### src/rtl/dec4_to_16.sv
// Registered 4-to-16 one-hot decoder with active-high enable.
// Two-level 2-to-4 decoder tree feeding a 16-bit output register with synchronous clear.
module dec4_to_16 (
    input  logic        clk,
    input  logic        rst,
    input  logic        En,
    input  logic [3:0]  W,
    output logic [0:15] Y
);

    // Bit k of the result is high iff en is high and sel equals k.
    function automatic logic [0:3] dec2to4(input logic en, input logic [1:0] sel);
        logic [0:3] out;
        out = '0;
        out[sel] = en;
        return out;
    endfunction

    logic [0:3]  w_grp_en;
    logic [0:15] w_lines;
    logic [0:15] r_y;

    // First level selects one group of four lines from the upper select bits.
    assign w_grp_en = dec2to4(En, W[3:2]);

    for (genvar g = 0; g < 4; g++) begin : g_leaf
        assign w_lines[g*4 +: 4] = dec2to4(w_grp_en[g], W[1:0]);
    end

    // NOTE: sequential state uses non-blocking assignments so every flop samples pre-edge values.
    always_ff @(posedge clk) begin
        if (rst) begin
            r_y <= '0;
        end else begin
            r_y <= w_lines;
        end
    end

    assign Y = r_y;

endmodule

### config.mk
export PLATFORM = asap7
export DESIGN_NAME = dec4_to_16
export DESIGN_NICKNAME = d
export VERILOG_FILES = /design/src/rtl/dec4_to_16.sv
export SDC_FILE = /design/constraint.sdc
export NUM_CORES = 1
export LEC_CHECK = 0
export ABC_AREA = 1
export BUFFER_PORTS_ARGS = -buffer_cell BUFx3_ASAP7_75t_R
export CAP_MARGIN = 5
export CORE_MARGIN = 1.2
export CORE_UTILIZATION = 45
export CORNER = BC
export DETAILED_ROUTE_END_ITERATION = 16
export PLACE_DENSITY = 0.72
export SYNTH_ARGS = -nofsm -noshare
export SYNTH_HDL_FRONTEND = slang
export SYNTH_SLANG_ARGS = --single-unit
### constraint.sdc
# times in ps, capacitances in fF
create_clock -name clk -period 80 [get_ports clk]
set_input_delay 4 -clock clk [delete_from_list [all_inputs] [get_ports clk]]
set_output_delay 4 -clock clk [all_outputs]
set_load 1 [all_outputs]
* Word-level counts from Yosys, hierarchy flattened
Index checks and enable logic that the tools add are counted.
Cells by class: order comparisons 4, mux-type cells 4, reduce and logical (&&, ||, !) cells 2, bitwise gates (word level) 7
Operators by type and width (count):
- 4-bit AND | 5
- 3-bit >= comparator, second input constant | 2
- 3-bit by 1-bit < comparator with 1-bit output, second input constant | 2
- 2-bit NOT with 3-bit output | 2
- 1-bit demux with 2-bit select | 2
- 1-bit logical AND | 2
- 1-bit two-way mux | 2
Word-level totals: input bits 7, output and inout port bits 16, bits in registers 16

* Longest topological paths before layout
Gate-level depths: netlist of the first run.
depth after elaboration 7, depth in mapped cells 3

* Worst setup path after synthesis of the first run
No wires, ideal clock.
path type input port to flip-flop, start point input port En, end point register r_y (netlist bit Y[6]), path buffers 1, slack 23.3 ps, data arrival time 45.7 ps, cell stages on the path 3, cell sequence BUFx6f NAND3x2 NOR2x2
Between the ends: word-level cells in the longest chain between the ends 2
RTL lines:
- from (decl) | line 6 | input logic En,
- 4-bit AND (no source line) (2 in a row)
- to (signal assigned) | line 35 | r_y <= w_lines;
- to (decl) | line 21 | logic [0:15] r_y;
No other way between the ends. A chain may end at the register's enable or synchronous reset.

* Worst setup path after layout of the first run
start point register r_y (netlist bit Y[10]), end point output port Y[10] (netlist name)
RTL lines:
- to (decl) | line 8 | output logic [0:15] Y
No word-level cell between the ends.

==> results.sh, run 1 <==
export IMPL_synth_warning_count=1
export IMPL_ctsResizeCount=0
export IMPL_die_w_um=6.96
export IMPL_critical_path_class="register to output port"
export IMPL_min_path_cells=3
export IMPL_syn_area_um2=9.35
export IMPL_hold_violations=0
export IMPL_cts_sinks=16
export IMPL_powerDensity_nw_per_um2=40200
export IMPL_fin_nets=100
export IMPL_power_leakage_nw=7.50
export IMPL_grt_max_degree=9
export IMPL_outcome="complete, but fails checks"
export IMPL_n_antenna_cell=0
export IMPL_p_switching_mw=0.128
export IMPL_setup_violations=16
export IMPL_syn_area_per_cell_um2=0.151
export IMPL_post_place_ws_ps=8.22
export IMPL_slew_violations=0
export IMPL_violations="negative setup slack"
export IMPL_design_area_um2=12.6
export IMPL_synth_cells=62
export IMPL_die_h_um=6.96
export IMPL_min_to="Y[9]"
export IMPL_groute_usage_overall=0.0376
export IMPL_start_util=0.483
export IMPL_place_gp_congestion=0.456
export IMPL_first_pass_iters=2
export IMPL_p_int_mw=0.380
export IMPL_tightest_slew_ps=39.3
export IMPL_switching_share=0.252
export IMPL_syn2layout_area_growth_pct=35.3
export IMPL_h_tree_depth=1
export IMPL_total_power_mw=0.508
export IMPL_cts_tree="built"
export IMPL_synth_nets=69
export IMPL_cp_end_kind="output port"
export IMPL_fin_tns_setup_ps=-179
export IMPL_drt_iter0_drc=1
export IMPL_path_max_fanout=1
export IMPL_core_um2=19.4
export IMPL_std_cell_rows=16
export IMPL_postPlaceCellArea_um2=12.1
export IMPL_slew_headroom=0.877
export IMPL_seq_power_share=0.600
export IMPL_nFillCells=102
export IMPL_clockPowerShare=0.269
export IMPL_io_buffers=22
export IMPL_wirelength_um=124
export IMPL_yosysSeqAreaShare=0.499
export IMPL_min_period_ps=92.7
export IMPL_hold_class="primary input to register"
export IMPL_cts_inserted_buffers=3
export IMPL_yosys_area_top_type="DFFHQNx1"
export IMPL_period_share=1.16
export IMPL_hp_start="En"
export IMPL_fin_ws_ps=-12.7
export IMPL_grt_pass1_wl_um=226
export IMPL_drive_above_1_share=0.473
export IMPL_yosys_register_bits=16
export IMPL_io_pins=23
export IMPL_combPwrFrac=0.131
export IMPL_viasPerCell=3.97
export IMPL_synth_top_cell_area_share=0.499
export IMPL_start_kind="register"
export IMPL_dp_final_hpwl_um=105
export IMPL_drv_cap=0
export IMPL_cp_arrival_ps=89
export IMPL_yosysUniqueCellTypes=12
export IMPL_root_buffer="BUFx2"
export IMPL_grt_setup_unrepaired="true"
export IMPL_crit_path_start="Y[10]"
export IMPL_largest_register_ffs=16
export IMPL_postRouteAntennaNets=0
export IMPL_peakVddDrop_uv=10300
export IMPL_max_freq_mhz=10800
export IMPL_clockBufferDepth=2
export IMPL_path_clk_slew_ps=19
export IMPL_num_vias=488
export IMPL_overflow=0
export IMPL_routedWlPerCell_um=1.01
export IMPL_drc=0
export IMPL_die_area_um2=48.4
export IMPL_synth_area_leaders="DFFHQNx1 50%, NAND3x2 16%, NOR2x1 14%"
export IMPL_crit_required_ps=76
export IMPL_first_global_vias=543
per-layer routing:
metal	wire length (µm)	track usage
M4	7	0.0136
M2	42	0.0676
M3	59	0.0706
M5	14	0.0348
M6	0	0
M7	0	0
area by class of cell:
class | count | area, µm² | share of cell area
Inverter | 20 | 1.02 | 0.0807
Clock buffer | 3 | 0.219 | 0.0173
Tap cell | 32 | 0.933 | 0.0738
Sequential cell | 16 | 4.67 | 0.369
Timing Repair Buffer | 27 | 2.29 | 0.181
Multi-Input combinational cell | 25 | 3.51 | 0.278
placed cells by master (no fill, tap or decap):
cell      Yosys  layout
BUFx2         0       8
BUFx3         0      22
DFFHQNx1     16      16
INVx1        16      16
INVx2         1       1
INVx3         1       1
INVx4         1       1
INVx5         1       1
NAND2x2       2       2
NAND3x1       1       1
NAND3x2       5       5
NOR2x1       15      15
NOR2x2        2       2
cells in the mapped netlist:
cell type  count
NAND3x1        1
INVx5          1
NOR2x1        15
NAND2x2        2
BUFx6f         1
NAND3x2        5
INVx1         16
INVx2          1
INVx3          1
NOR2x2         2
DFFHQNx1      16
INVx4          1
worst max-delay path, cell delays in order (launching register included):
cell      delay (ps)
DFFHQNx1          38
INVx1              7
BUFx3             13
repair_timing:
item                                    CTS  global route
endpoints found under the hold margin    10             0
endpoints found under the setup margin   16            16
setup buffers                             0             0
hold buffers                              5             0
metrics by stage:
stage                     utilization  hold slack [ps]  instances
after global routing            0.653            0.702        123
after global placement          0.623             28.9        115
after floorplan                     -             10.5         62
after detailed placement        0.623             29.3        115
after CTS                       0.653            0.772        123
final                           0.653            0.291        123
worst max path at each step:
stage | end | slack, ps | cells after the start
6_report | Y[10] | -13 | 2
5_1_grt | Y[10] | -17 | 2
4_1_cts | Y[10] | -13 | 2
3_5_place_dp | Y[8] | 8 | 4
3_3_place_gp | Y[3] | 9 | 4
2_1_floorplan | Y[6] | 23 | 3
cell families after synthesis:
group,count (synthesis),share of synthesized area
buffers and inverters,21,0.125
and+or+nand+nor,25,0.376
DFF,16,0.499
power by group through the flow:
stage / clock network (mW) / registers (mW) / logic (mW)
2_1_floorplan: 0 / 0.316 / 0.0385
5_1_grt: 0.151 / 0.304 / 0.0700
4_1_cts: 0.137 / 0.305 / 0.0671
6_report: 0.137 / 0.305 / 0.0668
3_3_place_gp: 0 / 0.316 / 0.0615
3_5_place_dp: 0 / 0.317 / 0.0620
Power figures use the tool's default switching activity.
==> inputs of run 2 (changes only) <==
--- a/config.mk
+++ b/config.mk
@@ -6,13 +6,11 @@
 export NUM_CORES = 1
 export LEC_CHECK = 0
 export ABC_AREA = 1
-export BUFFER_PORTS_ARGS = -buffer_cell BUFx3_ASAP7_75t_R
 export CAP_MARGIN = 5
-export CORE_MARGIN = 1.2
 export CORE_UTILIZATION = 45
 export CORNER = BC
 export DETAILED_ROUTE_END_ITERATION = 16
-export PLACE_DENSITY = 0.72
+export DONT_BUFFER_PORTS = 1
 export SYNTH_ARGS = -nofsm -noshare
 export SYNTH_HDL_FRONTEND = slang
 export SYNTH_SLANG_ARGS = --single-unit
==> results.sh, run 2 (same netlist as run 1, synthesis figures left out) <==
export IMPL_max_stage_delay_ps=39
export IMPL_wirelength_um=114
export IMPL_fin_nets=90
export IMPL_drive_above_1_share=0.415
export IMPL_ctsResizeCount=0
export IMPL_viasPerCell=4.11
export IMPL_path_max_fanout=1
export IMPL_power_leakage_nw=6.38
export IMPL_root_buffer="BUFx2"
export IMPL_dr_wl_m4_um=14
export IMPL_cp_end_kind="output port"
export IMPL_place_gp_congestion=0.471
export IMPL_grt_setup_unrepaired="true"
export IMPL_critical_path_class="register to output port"
export IMPL_grt_max_degree=10
export IMPL_overflow=0
export IMPL_peakVddDrop_uv=15000
export IMPL_total_power_mw=0.538
export IMPL_powerDensity_nw_per_um2=46000
export IMPL_syn2layout_area_growth_pct=25.3
export IMPL_dp_final_hpwl_um=95.7
export IMPL_min_period_ps=82.3
export IMPL_die_area_um2=43.0
export IMPL_core_um2=19.4
export IMPL_start_kind="register"
export IMPL_crit_required_ps=76
export IMPL_path_delay_family="flip-flops"
export IMPL_clockBufferDepth=2
export IMPL_std_cell_rows=16
export IMPL_io_buffers=0
export IMPL_tightest_slew_ps=38.7
export IMPL_post_cts_setup_buffer_count=0
export IMPL_drt_iter0_drc=6
export IMPL_hold_class="primary input to register"
export IMPL_routedWlPerCell_um=1.00
export IMPL_outcome="complete, but fails checks"
export IMPL_die_h_um=6.56
export IMPL_io_pins=23
export IMPL_first_global_vias=523
export IMPL_slew_headroom=0.879
export IMPL_setup_violations=16
export IMPL_cts_tree="built"
export IMPL_cts_sinks=16
export IMPL_die_w_um=6.56
export IMPL_period_share=1.03
export IMPL_path_cells="INVx1"
export IMPL_groute_usage_overall=0.0406
export IMPL_drv_cap=0
export IMPL_max_freq_mhz=12200
export IMPL_post_place_ws_ps=26.7
export IMPL_layout_commonest_cell="BUFx2"
export IMPL_hold_violations=0
export IMPL_dr_wl_m3_um=53
export IMPL_final_cell_mix="20 x BUFx2, 16 x DFFHQNx1, 16 x INVx1, 15 x NOR2x1, 5 x NAND3x2"
export IMPL_path_buf_inv=1
export IMPL_largest_register_ffs=16
export IMPL_postRouteAntennaNets=0
export IMPL_fin_ws_ps=-2.30
export IMPL_slew_violations=0
export IMPL_cts_inserted_buffers=3
export IMPL_wl_m2_um=34
export IMPL_worstSetupPathDepth=1
export IMPL_first_pass_iters=2
export IMPL_cp_slowest_cell="DFFHQNx1"
export IMPL_grt_pass1_wl_um=211
export IMPL_violations="negative setup slack"
export IMPL_path_clk_slew_ps=20
export IMPL_n_antenna_cell=0
export IMPL_min_path_cells=3
export IMPL_drc=0
export IMPL_h_tree_depth=1
export IMPL_start_util=0.483
export IMPL_cp_arrival_ps=78
export IMPL_num_vias=468
## run 2: cell count changes in the layout (fill, tap and decap cells not counted)
cell and delta:
BUFx3 -22, BUFx2 +12, BUFx4f +1
## run 2: metrics by stage
step | cells | setup TNS (ps) | util | instance area, µm² | hold WS, ps
global placement | 93 | 0 | 0.523 | 10.1 | 13.8
detailed placement | 93 | 0 | 0.523 | 10.1 | 13.5
floorplan | 62 | 0 | - | 9.35 | 10.5
global route | 114 | -77.3 | 0.605 | 11.7 | 2.99
CTS | 114 | -32.1 | 0.605 | 11.7 | 2.24
finish | 114 | -18.2 | 0.605 | 11.7 | 1.91
## run 2: final timing paths
kind | startpoint | endpoint
min | W[1] | Y[15]
max | Y[11] | Y[11]
## run 2: layer usage
| layer | vias to the layer above | global-route usage | share of wire |
|---|---|---|---|
| M7 | - | 0 | 0 |
| M6 | 0 | 0 | 0 |
| M5 | 0 | 0.0375 | 0.096 |
| M4 | 13 | 0.0198 | 0.12 |
| M3 | 28 | 0.0754 | 0.46 |
| M2 | 222 | 0.0694 | 0.30 |
| M1 | 205 | - | - |
## run 2: report_power, final
part / total [mW] / internal, mW / switching [mW] / leakage, nW
clock network: 0.174 / 0.0808 / 0.0934 / 0.217
logic: 0.0596 / 0.0198 / 0.0399 / 3.52
registers: 0.304 / 0.304 / 0.000834 / 2.64
## run 2: what timing repair did
| item | 4_1_cts | 5_1_grt |
|---|---|---|
| hold buffers | 17 | 0 |
| setup endpoints to repair | 16 | 16 |
| hold endpoints to repair | 16 | 0 |
## run 2: area by class of cell
cell class,count,area (µm²)
Tap cell,32,0.933
Inverter,20,1.02
Timing Repair Buffer,17,1.24
Fill cell,99,7.65
Sequential cell,16,4.67
Multi-Input combinational cell,25,3.51
Clock buffer,4,0.335
==> inputs of run 3 (changes only) <==
--- a/config.mk
+++ b/config.mk
@@ -6,11 +6,12 @@
 export NUM_CORES = 1
 export LEC_CHECK = 0
 export ABC_AREA = 1
+export BUFFER_PORTS_ARGS = -buffer_cell BUFx3_ASAP7_75t_R
 export CAP_MARGIN = 5
 export CORE_UTILIZATION = 45
 export CORNER = BC
 export DETAILED_ROUTE_END_ITERATION = 16
-export DONT_BUFFER_PORTS = 1
+export PLACE_DENSITY = 0.72
 export SYNTH_ARGS = -nofsm -noshare
 export SYNTH_HDL_FRONTEND = slang
 export SYNTH_SLANG_ARGS = --single-unit
==> results.sh, run 3 (same netlist as run 1, synthesis figures left out) <==
export IMPL_cts_inserted_buffers=3
export IMPL_drive_above_1_share=0.478
export IMPL_drt_iter0_drc=1
export IMPL_postRouteAntennaNets=0
export IMPL_n_antenna_cell=0
export IMPL_path_max_fanout=1
export IMPL_cp_end_kind="output port"
export IMPL_clockBufferDepth=2
export IMPL_first_global_vias=496
export IMPL_die_w_um=6.56
export IMPL_overflow=0
export IMPL_slew_violations=0
export IMPL_grt_pass1_wl_um=194
export IMPL_cts_sinks=16
export IMPL_die_h_um=6.56
export IMPL_largest_register_ffs=16
export IMPL_ctsResizeCount=0
export IMPL_routedWlPerCell_um=0.903
export IMPL_setup_violations=16
export IMPL_grt_setup_unrepaired="true"
export IMPL_layout_commonest_cell="BUFx3"
export IMPL_period_share=1.14
export IMPL_wirelength_um=112
export IMPL_syn2layout_area_growth_pct=36.0
export IMPL_io_buffers=22
export IMPL_powerDensity_nw_per_um2=39900
export IMPL_violations="negative setup slack"
export IMPL_dp_final_hpwl_um=97
export IMPL_slew_headroom=0.882
export IMPL_core_um2=19.4
export IMPL_first_pass_iters=2
export IMPL_std_cell_rows=16
export IMPL_tightest_slew_ps=37.9
export IMPL_power_leakage_nw=7.57
export IMPL_fin_ws_ps=-11.2
export IMPL_viasPerCell=3.98
export IMPL_crit_path_start="Y[1]"
export IMPL_peakVddDrop_uv=11700
export IMPL_num_vias=494
export IMPL_fin_nets=101
export IMPL_groute_usage_overall=0.0378
export IMPL_min_period_ps=91.2
export IMPL_hold_class="primary input to register"
export IMPL_total_power_mw=0.507
export IMPL_nFillCells=103
export IMPL_critical_path_class="register to output port"
export IMPL_drc=0
export IMPL_crit_required_ps=76
export IMPL_start_kind="register"
export IMPL_max_freq_mhz=11000
export IMPL_path_clk_slew_ps=18
export IMPL_cp_arrival_ps=87
export IMPL_hold_violations=0
export IMPL_io_pins=23
export IMPL_fin_tns_setup_ps=-173
export IMPL_final_cell_mix="22 x BUFx3, 16 x DFFHQNx1, 16 x INVx1, 15 x NOR2x1, 9 x BUFx2"
export IMPL_root_buffer="BUFx2"
export IMPL_grt_max_degree=9
export IMPL_cts_tree="built"
export IMPL_postPlaceCellArea_um2=12.1
export IMPL_crit_end="Y[1]"
export IMPL_h_tree_depth=1
export IMPL_die_area_um2=43.0
export IMPL_start_util=0.483
export IMPL_outcome="complete, but fails checks"
export IMPL_place_gp_congestion=0.465
export IMPL_design_area_um2=12.7
export IMPL_drv_cap=0
[run 3: through the flow]
step	hold slack (ps)	utilization	setup slack, ps	instances
floorplan	10.5	-	23.3	62
global route	0.821	0.657	-15.5	124
finish	0.588	0.657	-11.2	124
detailed placement	29.1	0.623	8.40	115
global placement	28.7	0.623	8.70	115
CTS	0.447	0.657	-12.2	124
[run 3: routing by layer]
layer	track usage	up-vias	routed length [µm]
M1	-	226	-
M2	0.0601	228	34
M3	0.0732	26	52
M4	0.0198	14	12
M5	0.0345	0	12
M6	0	0	0
M7	0	-	0
[run 3: layout make-up]
cell class              instances  area, µm²  area share
multi-input cells              25       3.51       0.276
well taps                      32      0.933      0.0734
repair buffers                 28       2.36       0.186
flip-flops and latches         16       4.67       0.367
clock buffers                   3      0.219      0.0172
inverters                      20       1.02      0.0803
[run 3: timing repair]
item	in CTS	in global routing
hold buffers	6	0
setup endpoints to repair	16	16
setup buffers	0	0
hold endpoints to repair	10	0
[run 3: worst min path at each step]
stage / from / end / slack (ps) / cells after the start
3_5_place_dp: W[0] / Y[13] / 29 / 3
6_report: En / Y[11] / 0.6 / 3
5_1_grt: W[2] / Y[5] / 0.8 / 3
2_1_floorplan: W[0] / Y[13] / 11 / 2
4_1_cts: En / Y[8] / 0.4 / 3
3_3_place_gp: W[0] / Y[13] / 29 / 3
[run 3: critical path, cell delays in order, from the launching register on]
cell	delay [ps]
DFFHQNx1	38
INVx1	6
BUFx3	12
[run 3: report_power, final]
group / internal, mW / switching, mW / total (mW)
logic: 0.0252 / 0.0417 / 0.0669
registers: 0.304 / 0.000799 / 0.305
clock network: 0.0511 / 0.0840 / 0.135
total: 0.380 / 0.127 / 0.507
